`config.mk`:
```
export PLATFORM = ihp-sg13g2
export DESIGN_NAME = pi_theta_feeder
export DESIGN_NICKNAME = d
export VERILOG_FILES = /design/src/rtl/pi_theta_feeder.sv
export SDC_FILE = /design/constraint.sdc
export NUM_CORES = 1
export LEC_CHECK = 0
export ABC_CLOCK_PERIOD_IN_PS = 1800
export BUFFER_PORTS_ARGS = -buffer_cell sg13g2_buf_2
export CORE_MARGIN = 24
export CORE_UTILIZATION = 35
export CTS_CLUSTER_DIAMETER = 200
export DETAILED_ROUTE_END_ITERATION = 7
export GPL_ROUTABILITY_DRIVEN = 0
export PLACE_DENSITY = 0.6
export REMOVE_ABC_BUFFERS = 1
export SYNTH_ARGS = -nofsm -noshare
export SYNTH_HDL_FRONTEND = slang
export SYNTH_SLANG_ARGS = --single-unit
```
`constraint.sdc`:
```
create_clock -name clk -period 1.8 [get_ports clk]
set_clock_uncertainty 0.1 [all_clocks]
set_input_delay 0.18 -clock clk [delete_from_list [all_inputs] [get_ports clk]]
set_output_delay 0.18 -clock clk [all_outputs]
set_load 0.01 [all_outputs]
```
`src/rtl/pi_theta_feeder.sv`:
```
// Theta-PI integrator feeder: buffers one float sample per turbine, then per control
// step issues done_read_x, a sta-led N-word x stream, and waits for the integrator's done_sig.
module pi_theta_feeder #(
  parameter int N       = 4,
  parameter int LEAD    = 15,
  parameter int TIMEOUT = 64,
  parameter int WIDTH   = 32
) (
  input  logic             clk,
  input  logic             rst,
  input  logic             in_valid,
  input  logic [WIDTH-1:0] in_data,
  output logic             in_ready,
  input  logic             step,
  input  logic             err_clr,
  output logic             done_read_x,
  output logic             sta,
  output logic [WIDTH-1:0] x,
  input  logic             done_sig,
  output logic             step_done,
  output logic             busy,
  output logic             err_step,
  output logic             err_timeout
);

  localparam int CW = 10;
  localparam int WW = $clog2(N + 1);
  localparam int IW = (N > 1) ? $clog2(N) : 1;

  typedef enum logic [2:0] {S_FILL, S_READY, S_LEAD, S_STREAM, S_WAIT, S_DRAIN} state_t;

  state_t           state, state_n;
  logic [CW-1:0]    cnt, cnt_n;
  logic [WW-1:0]    wcnt, wcnt_n;
  logic             armed;
  logic             wr, step_bad, tmo;
  logic [WIDTH-1:0] slot [N];

  assign wr = in_valid && in_ready;

  always_comb begin
    state_n  = state;
    cnt_n    = cnt;
    wcnt_n   = wcnt;
    tmo      = 1'b0;
    step_bad = step && (state != S_READY);
    case (state)
      S_FILL: if (wr) begin
        wcnt_n = wcnt + WW'(1);
        if (wcnt == WW'(N - 1)) state_n = S_READY;
      end
      S_READY: if (step) begin
        state_n = S_LEAD;
        cnt_n   = '0;
      end
      S_LEAD: if (cnt == CW'(LEAD - 1)) begin
        state_n = S_STREAM;
        cnt_n   = '0;
      end else cnt_n = cnt + CW'(1);
      S_STREAM: if (cnt == CW'(N - 1)) begin
        state_n = S_WAIT;
        cnt_n   = '0;
      end else cnt_n = cnt + CW'(1);
      S_WAIT: if (done_sig) begin
        state_n = S_DRAIN;
        cnt_n   = '0;
      end else if (cnt == CW'(TIMEOUT - 1)) begin
        // done_sig took priority above, so expiry only aborts when it is truly missing
        tmo     = 1'b1;
        state_n = S_FILL;
        cnt_n   = '0;
        wcnt_n  = '0;
      end else cnt_n = cnt + CW'(1);
      S_DRAIN: if (cnt == CW'(N - 1)) begin
        state_n = S_FILL;
        cnt_n   = '0;
        wcnt_n  = '0;
      end else cnt_n = cnt + CW'(1);
      default: state_n = S_FILL;
    endcase
  end

  always_ff @(posedge clk or negedge rst) begin
    if (!rst) begin
      state       <= S_FILL;
      cnt         <= '0;
      wcnt        <= '0;
      armed       <= 1'b0;
      err_step    <= 1'b0;
      err_timeout <= 1'b0;
    end else begin
      state       <= state_n;
      cnt         <= cnt_n;
      wcnt        <= wcnt_n;
      armed       <= 1'b1;
      err_step    <= step_bad | (err_step    & ~err_clr);
      err_timeout <= tmo      | (err_timeout & ~err_clr);
    end
  end

  // sample buffer holds no reset: contents are only read after a full fill
  always_ff @(posedge clk) begin
    if (wr) slot[wcnt[IW-1:0]] <= in_data;
  end

  // armed keeps in_ready low while reset is held, even though the FSM sits in FILL
  assign in_ready    = armed && (state == S_FILL);
  assign done_read_x = (state == S_LEAD) && (cnt == '0);
  assign sta         = (state == S_STREAM) && (cnt == '0);
  assign x           = (state == S_STREAM) ? slot[cnt[IW-1:0]] : '0;
  assign step_done   = (state == S_DRAIN) && (cnt == CW'(N - 1));
  assign busy        = state inside {S_LEAD, S_STREAM, S_WAIT, S_DRAIN};

endmodule

```
==> flow_summary.ini, run 1 <==
[synth]
synth_area_leaders = dfrbpq_1 (57%), mux2_1 (19%), mux4_1 (9.7%)
avgSynthCellArea_um2 = 25.5
netlist_area_um2 = 12600
ys_seq_area_frac = 0.572
syn_inst = 493
yosys_warnings = 1
synth_cell_types = 34
synth_top_area_frac = 0.572
synth_seq_cells = 147
ys.flop_type = dfrbpq_1
yosysTopAreaCell = dfrbpq_1

[timing]
max_freq_ghz = 0.588
finalCritPeriodShare = 0.945
finalMaxSlewViolations = 0
fin_hold_ws_ns = 0.0980
rsz0062_at_grt = true
period_needed_ns = 1.70
worst_slew_pin_slew_ns = 0.351
setup_violations = 0
finalWorstSetupSlack_ns = 0.0983
final_hold_viol_count = 0
drv_fanout = 1
relSlewSlack = 0.860

[drt]
metal4_length_um = 118
drt-initial-drc-count = 115
num_vias = 4529
wirelength_metal2_um = 12700
dr_wl_metal3_um = 11200
via_per_inst = 5.61
drtPass1Iterations = 4
ant_nets = 0
routedWlPerCell_um = 29.8
totalWireLength_um = 24000
drc_errors = 0

[global_routing]
grt_overflow_total = 0
antenna_found_initial = 0
gr-usage-all-layers = 0.0577
grt_max_degree = 17
grt_pass1_wl_um = 37500
grt_pass1_vias = 5228

[setup_path]
cp_top_family = buffers and inverters
cpPeakStageDelay_ns = 0.21
cp.arrival_ns = 1.42
end_kind = primary output
path_class = reg -> out
r2r_start = cnt[1]
cpMostUsedCell = buf_2
crit_required_ns = 1.52
cp_num_buf_inv = 3
crit_path_cell_trace = buf_2 -> buf_4 -> mux4_1 -> nor2b_1 -> buf_2
startpoint = cnt[0]
crit_slowest_cell = buf_4
rrSetupSlack_ns = 0.22
cp_max_fo = 8
startpoint_type = flip-flop

[floorplan]
coreArea_um2 = 35100
ios = 77
die_w_um = 238
die_h_um = 238
nWellTaps = 0
fp.dieArea_um2 = 56500
rows = 49
start_util = 0.359

[place]
dp.final_hpwl_um = 17700
portBuffers = 76
place_ws_ns = 0.199
dpl.cell_count = 709

[clock_network]
path_clk_slew_ns = 0.03
cts_tree = built
cts_buffer_depth = 3
htreeDepth = 5
clk_latency_ns = 0.37
cts_buffers = 49
cts_num_sinks = 147
post_cts.repair.setup_buffers = 0
cts-root-buf = buf_8

[layout]
final_cell_mix = dfrbpq_1 (146), mux2_1 (129), tiehi (129)
fill_cells = 1971
multiInputGateArea_um2 = 4960
final_cells = 807
antenna_cells = 0
fin_nets = 834
syn_to_final_growth_pct = 31.3
area.sequential_um2 = 7200
mostFrequentLayoutCell = dfrbpq_1
drive_gt1_frac = 0.202
fin_util = 0.471

[power_and_ir_drop]
ir_worst_vdd_v = 0.0244
power_density_nw_per_um2 = 793
p_total_w = 0.0131
leakagePower_nw = 1290

[outcome]
violations = max-fanout violations
status = finished with violations

[min_path]
hold_path_startpoint = done_sig
hp-class = in -> reg

[job]
drv_cap = 0
what timing repair did:
item                                    CTS  global route
hold endpoints to repair                134             0
gates resized for setup                  13             8
endpoints found under the setup margin   33            27
hold buffers                             36             0
state kept, by name, summed over array words and instances, names as in the netlist:
| signal | count |
|---|---|
| err_timeout | 1 |
| cnt | 10 |
| slot | 128 |
| err_step | 1 |
| wcnt | 3 |
| state | 3 |
| armed | 1 |
kinds of logic (layout without fill, tap and decap cells):
kind of cell / after synthesis / in the layout / share of synthesized area
AND/OR/NAND/NOR: 105 / 105 / 0.0791
AO/OA/AOI/OAI: 25 / 25 / 0.0209
multiplexers: 162 / 162 / 0.284
buffers and inverters: 45 / 231 / 0.0341
XOR/XNOR: 8 / 8 / 0.00922
flip-flops: 147 / 147 / 0.572
other: 1 / 129 / 0.000576
layout make-up:
class | instances | share of cell area
inverters | 9 | 0.00296
clock inverters | 13 | 0.00428
multi-input cells | 300 | 0.300
flip-flops and latches | 147 | 0.436
repair buffers | 160 | 0.109
clock buffers | 49 | 0.0910
tie cells | 129 | 0.0566
per-stage QoR:
| stage | instance area (um2) | TNS (ns) |
|---|---|---|
| after global placement | 14300 | 0 |
| after global routing | 16500 | -0.0393 |
| after CTS | 16500 | 0 |
| after floorplan | 13100 | -34.67 |
| after detailed placement | 14300 | 0 |
| final | 16500 | 0 |
metal layers:
metal / global-route usage / up-vias / share of wire
Metal3: 0.0977 / 27 / 0.47
Metal2: 0.137 / 2073 / 0.53
Metal5: 0 / - / 0
Metal1: - / 2429 / -
Metal4: 0 / 0 / 0.0049
tightest hold or removal path: cells and delay by family:
family	cells	cell delay [ns]
AND/OR/NAND/NOR	3	0.26
buffers and inverters	1	0.09
cells in the mapped netlist (8+ instances only):
master,n
and2_1,10
buf_1,17
buf_2,10
dfrbpq_1,147
inv_1,9
mux2_1,129
mux4_1,32
nand2_1,10
nand3_1,8
nor2_1,16
nor2b_1,36
o21ai_1,8
where the power goes:
part / internal (W) / switching [W] / total (W)
registers: 0.00591 / 0.000391 / 0.00630
logic: 0.00188 / 0.00112 / 0.00300
clock network: 0.00265 / 0.00116 / 0.00382
final timing paths:
kind                                to  cells after the start
max                              x[23]                      5
min                           state[2]                      4
max reg2reg                   state[2]                      5
min reg2reg                slot[0][19]                      1
max in group asynchronous       cnt[0]                      3
min in group asynchronous     err_step                      2
No activity file was read; power rests on OpenSTA's default activity.
==> inputs of run 2 (changes only) <==
- BUFFER_PORTS_ARGS: -buffer_cell sg13g2_buf_2 -> not set
- DONT_BUFFER_PORTS: not set -> 1
- PLACE_DENSITY: 0.6 -> not set
- PLACE_DENSITY_LB_ADDON: not set -> 0.3
==> run 2 against run 1 <==
Net effect:
- the run still ends with max-fanout violations unresolved
- non-clock buffer count is 57 lower
- wire length is 3.8% lower
- via count is 4.1% lower
- clock power hardly changed
- sequential power hardly changed
- final area is 3.2% lower
- setup slack worse by 0.013 ns
- register-to-register slack worse by 0.13 ns
- sequential share of layout area is 1.4 points higher
- die area stayed put
- largest power group unchanged
- highest routed layer unchanged
==> flow_summary.ini, run 2 (same netlist as run 1, synthesis figures left out) <==
[global_routing]
antenna_found_initial = 0
grt_overflow_total = 0
use_metal4 = 0
grt_pass1_vias = 4867
gr-usage-all-layers = 0.0548
grt_pass1_wl_um = 35400
grt_use_metal2 = 0.130
grt_max_degree = 20
metal3_usage = 0.0928
grt_busiest_layer = Metal2

[setup_path]
ff2ff_path_depth = 16
rrSetupSlack_ns = 0.09
crit_required_ns = 1.94
cp_max_fo = 8
path_class = reg -> reg
endpoint = state[2]
crit_slowest_cell = dfrbpq_1
end_kind = flip-flop
cpPeakStageDelay_ns = 0.18
startpoint = state[2]
cpMostUsedCell = buf_1
startpoint_type = flip-flop
crit_path_cell_trace = buf_1 -> inv_2 -> nand3_1 -> buf_1 -> buf_1 -> buf_1 -> buf_1 -> buf_1 -> buf_1 -> buf_1 -> buf_1 -> buf_1 -> buf_1 -> buf_1 -> nand4_1 -> nor2b_1
cp.arrival_ns = 1.86
r2r_end = state[2]
r2r_start = state[2]

[power_and_ir_drop]
power_density_nw_per_um2 = 819
ir_worst_vdd_v = 0.00773
leakagePower_nw = 1310

[layout]
fin_nets = 777
fill_cells = 1968
final_cell_mix = dfrbpq_1 (147), mux2_1 (129), tiehi (129)
syn_to_final_growth_pct = 27.0
antenna_cells = 0
drive_gt1_frac = 0.137
largest_reg_flops = 128
mostFrequentLayoutCell = dfrbpq_1

[place]
dp.final_hpwl_um = 16800
portBuffers = 0

[timing]
rsz0062_at_grt = true
fin_setup_tns_ns = 0
fin_hold_ws_ns = 0.0457
max_freq_ghz = 0.583
period_needed_ns = 1.71
finalMaxSlewViolations = 0
drv_fanout = 1
worst_slew_pin_slew_ns = 0.334
relSlewSlack = 0.867
finalCritPeriodShare = 0.952
final_hold_viol_count = 0
setup_violations = 0

[floorplan]
die_h_um = 238
rows = 49
fp.dieArea_um2 = 56500
coreArea_um2 = 35100
nWellTaps = 0
start_util = 0.359
ios = 77
die_w_um = 238

[min_path]
hp-class = in -> reg

[outcome]
violations = max-fanout violations
status = finished with violations

[drt]
metal4_length_um = 126
drtPass1Iterations = 4
drc_errors = 0
totalWireLength_um = 23100
wirelength_metal2_um = 12300
routedWlPerCell_um = 30.8
num_vias = 4345
dr_wl_metal3_um = 10700
ant_nets = 0
via_per_inst = 5.79
drt-initial-drc-count = 189

[clock_network]
cts_buffer_depth = 3
htreeDepth = 5
cts-root-buf = buf_8
cts_num_sinks = 147
clk_latency_ns = 0.37
cts_buffers = 49
path_clk_slew_ns = 0.03
cts_tree = built

[job]
drv_cap = 0
==> run 2: cell type report <==
class | count | area (um2) | area share
Clock buffer | 49 | 1500 | 0.0940
Clock inverter | 13 | 70.8 | 0.00442
Inverter | 9 | 50.8 | 0.00318
Multi-Input combinational cell | 300 | 5030 | 0.314
Sequential cell | 147 | 7200 | 0.450
Tie cell | 129 | 936 | 0.0585
Timing Repair Buffer | 103 | 1210 | 0.0755
==> run 2: critical path: cells and delay by family (launching register included) <==
family	cells	cell delay, ns
buffers and inverters	13	1.01
and+or+nand+nor	3	0.30
DFF	1	0.18
==> run 2: how the worst min path moves through the flow <==
| stage | start | to | cells past startpoint |
|---|---|---|---|
| final | done_sig | wcnt[2] | 3 |
| after global routing | done_sig | wcnt[1] | 3 |
| after CTS | done_sig | wcnt[1] | 3 |
| after detailed placement | rst | state[0] | 0 |
| after global placement | rst | err_step | 0 |
| after floorplan | rst | armed | 0 |
==> run 2: layer usage <==
layer / part of all wire / vias up
Metal5: 0 / -
Metal4: 0.0055 / 0
Metal3: 0.46 / 30
Metal2: 0.53 / 1998
Metal1: - / 2317
==> run 2: repair_timing <==
action | CTS | global route
setup endpoints to repair | 29 | 31
resized for setup | 14 | 21
setup buffers | 0 | 11
hold buffers | 38 | 0
hold endpoints to repair | 153 | 0
==> run 2: per-stage QoR <==
| step | utilization | total power [W] | cells | cell area [um2] | worst slack [ns] |
|---|---|---|---|---|---|
| 2_1_floorplan | - | 0.00854 | 585 | 13100 | -0.517 |
| 3_3_place_gp | 0.387 | 0.00903 | 636 | 13600 | 0.259 |
| 3_5_place_dp | 0.387 | 0.00912 | 636 | 13600 | 0.209 |
| 4_1_cts | 0.451 | 0.0131 | 736 | 15800 | -0.00872 |
| 5_1_grt | 0.456 | 0.0137 | 750 | 16000 | -0.0154 |
| 6_report | 0.456 | 0.0131 | 750 | 16000 | 0.0856 |
==> run 2: where the power goes <==
group	total (W)	internal, W	switching, W
sequential	0.00628	0.00591	0.000369
clock	0.00381	0.00265	0.00115
combinational	0.00302	0.00188	0.00114
total	0.0131	0.0104	0.00266
==> inputs of run 3 (changes only) <==
- ABC_AREA: not set -> 1
==> run 3 against run 2 <==
Net effect:
- the run still ends with max-fanout violations unresolved
- sequential power rose by 8.3%
- clock power about the same
- global-route usage grew 0.32 points
- cell count rose by 41%
- sequential share of layout area is 0.15 points higher
- count of clock-buffer cells in the layout is the same
- final area is 0.33% lower
==> flow_summary.ini, run 3 <==
[timing]
relSlewSlack = 0.902
finalCritPeriodShare = 0.924
worst_slew_pin_slew_ns = 0.245
final_hold_viol_count = 0
drv_fanout = 1
rsz0062_at_grt = false
fin_hold_ws_ns = 0.0348
setup_violations = 0
finalMaxSlewViolations = 0
period_needed_ns = 1.66
max_freq_ghz = 0.601

[setup_path]
rrSetupSlack_ns = 0.28
cp_max_fo = 8
startpoint_type = flip-flop
endpoint = x[27]
r2r_start = state[0]
startpoint = cnt[1]
end_kind = primary output
ff2ff_path_depth = 9
cp.arrival_ns = 1.38
r2r_end = slot[2][6]
crit_required_ns = 1.52
path_class = reg -> out

[drt]
ant_nets = 0
totalWireLength_um = 24600
metal4_length_um = 329
wirelength_metal2_um = 12300
num_vias = 5624
via_per_inst = 5.31
drtPass1Iterations = 4
drc_errors = 0
drt-initial-drc-count = 194
routedWlPerCell_um = 23.3
dr_wl_metal3_um = 12000

[layout]
fin_nets = 1087
fin_util = 0.454
final_cell_mix = nand2_1 (189), o21ai_1 (166), dfrbpq_1 (147)
mostFrequentLayoutCell = nand2_1
syn_to_final_growth_pct = 26.3
antenna_cells = 0
largest_reg_flops = 128
drive_gt1_frac = 0.0877

[outcome]
status = finished with violations
violations = max-fanout violations

[clock_network]
htreeDepth = 5
cts_buffer_depth = 3
clk_latency_ns = 0.36
path_clk_slew_ns = 0.03
cts-root-buf = buf_8
cts_buffers = 49
cts_tree = built
cts_num_sinks = 147

[floorplan]
die_w_um = 238
rows = 49
nWellTaps = 0
start_util = 0.359
ios = 77
die_h_um = 238
coreArea_um2 = 35100
fp.dieArea_um2 = 56600

[synth]
synthTopCellsByCount = nand2_1 (191), o21ai_1 (166), dfrbpq_1 (147)
yosys_warnings = 1
synth_area_leaders = dfrbpq_1 (57%), o21ai_1 (12%), nand2_1 (11%)
netlist_area_um2 = 12600
avgSynthCellArea_um2 = 15.9
synth_seq_cells = 147
ys.flop_type = dfrbpq_1
syn_inst = 793
synth_cell_types = 28
synth_top_area_frac = 0.570
synth.most_common_cell = nand2_1
ys_seq_area_frac = 0.570
yosysTopAreaCell = dfrbpq_1

[min_path]
hp-class = in -> reg

[global_routing]
grt_pass1_wl_um = 38600
grt_max_degree = 20
antenna_found_initial = 0
grt_pass1_vias = 5896
grt_overflow_total = 0
gr-usage-all-layers = 0.0580

[power_and_ir_drop]
leakagePower_nw = 1280
ir_worst_vdd_v = 0.00656
power_switching_w = 0.00335
p_seq_frac = 0.509
power_frac_clock = 0.285
comb_power_share = 0.206
power.switching_fraction = 0.251
power_density_nw_per_um2 = 838
power.internal_w = 0.0100

[job]
drv_cap = 0

[place]
dp.final_hpwl_um = 18500
portBuffers = 0
==> run 3: cell count changes after synthesis, sizes merged, moves of 6 or more <==
cell	change
o21ai	+158
buf	+9
nor2	+52
inv	+80
nor2b	-30
a221oi	+28
nand2	+185
mux4	-32
nor3	+14
nand4	-6
mux2	-130
and2	-10
==> run 3: cell type report <==
| type | count | area (um2) |
|---|---|---|
| timing repair buffer | 122 | 1290 |
| clock inverter | 13 | 70.8 |
| multi-input combinational | 511 | 4450 |
| fill | 2156 | 19200 |
| tie | 129 | 936 |
| sequential | 147 | 7200 |
| inverter | 89 | 494 |
| clock buffer | 49 | 1500 |
==> run 3: worst max-delay path: stages, from the launching register on <==
cell and delay [ns]:
dfrbpq_1 0.25, nand2_2 0.14, inv_1 0.06, buf_2 0.14
buf_2 0.16, a221oi_1 0.11, nor2_1 0.15
==> run 3: stage by stage <==
stage / TNS [ns] / total power [W] / setup slack, ns / area, um2 / instances
CTS: 0 / 0.0134 / 0.000417 / 15800 / 1053
finish: 0 / 0.0134 / 0.136 / 15900 / 1060
detailed placement: 0 / 0.00946 / 0.304 / 13600 / 953
global placement: 0 / 0.00940 / 0.321 / 13600 / 953
global route: 0 / 0.0141 / 0.000213 / 15900 / 1060
floorplan: -40.40 / 0.00853 / -0.534 / 13000 / 876
==> run 3: cell families (layout without fill, tap and decap cells) <==
group / count (synthesis) / after routing / synth area share
AND/OR/NAND/NOR: 305 / 305 / 0.186
AO/OA/AOI/OAI: 203 / 203 / 0.160
flip-flops: 147 / 147 / 0.570
buffers and inverters: 134 / 273 / 0.0798
XOR/XNOR: 3 / 3 / 0.00345
other: 1 / 129 / 0.000575
==> run 3: how the worst min path moves through the flow <==
stage               depth (start not counted)  slack [ns]  startpoint          end
global route                                4        0.02    done_sig       cnt[9]
global placement                            1        0.17     err_clr  err_timeout
detailed placement                          1        0.17     err_clr  err_timeout
floorplan                                   1        0.16     err_clr  err_timeout
finish                                      4        0.03    done_sig       cnt[9]
CTS                                         4        0.01    done_sig       cnt[9]
==> run 3: per-layer routing <==
metal | GRT usage | vias up | share of wire
Metal1 | - | 3108 | -
Metal2 | 0.130 | 2470 | 0.50
Metal3 | 0.104 | 46 | 0.49
Metal4 | 0 | 0 | 0.013
Metal5 | 0 | - | 0
==> run 3: timing repair <==
item | 4_1_cts | 5_1_grt
pin swaps | 0 | 2
endpoints found under the hold margin | 153 | 0
gates resized for setup | 3 | 19
hold buffers | 38 | 0
endpoints found under the setup margin | 24 | 25
setup buffers | 0 | 4
==> run 3: power groups by stage <==
stage	clock network [W]	logic (W)	registers, W
after floorplan	0	0.00185	0.00668
after global placement	0	0.00257	0.00683
after detailed placement	0	0.00262	0.00684
after CTS	0.00386	0.00270	0.00681
after global routing	0.00403	0.00318	0.00691
final	0.00381	0.00275	0.00680
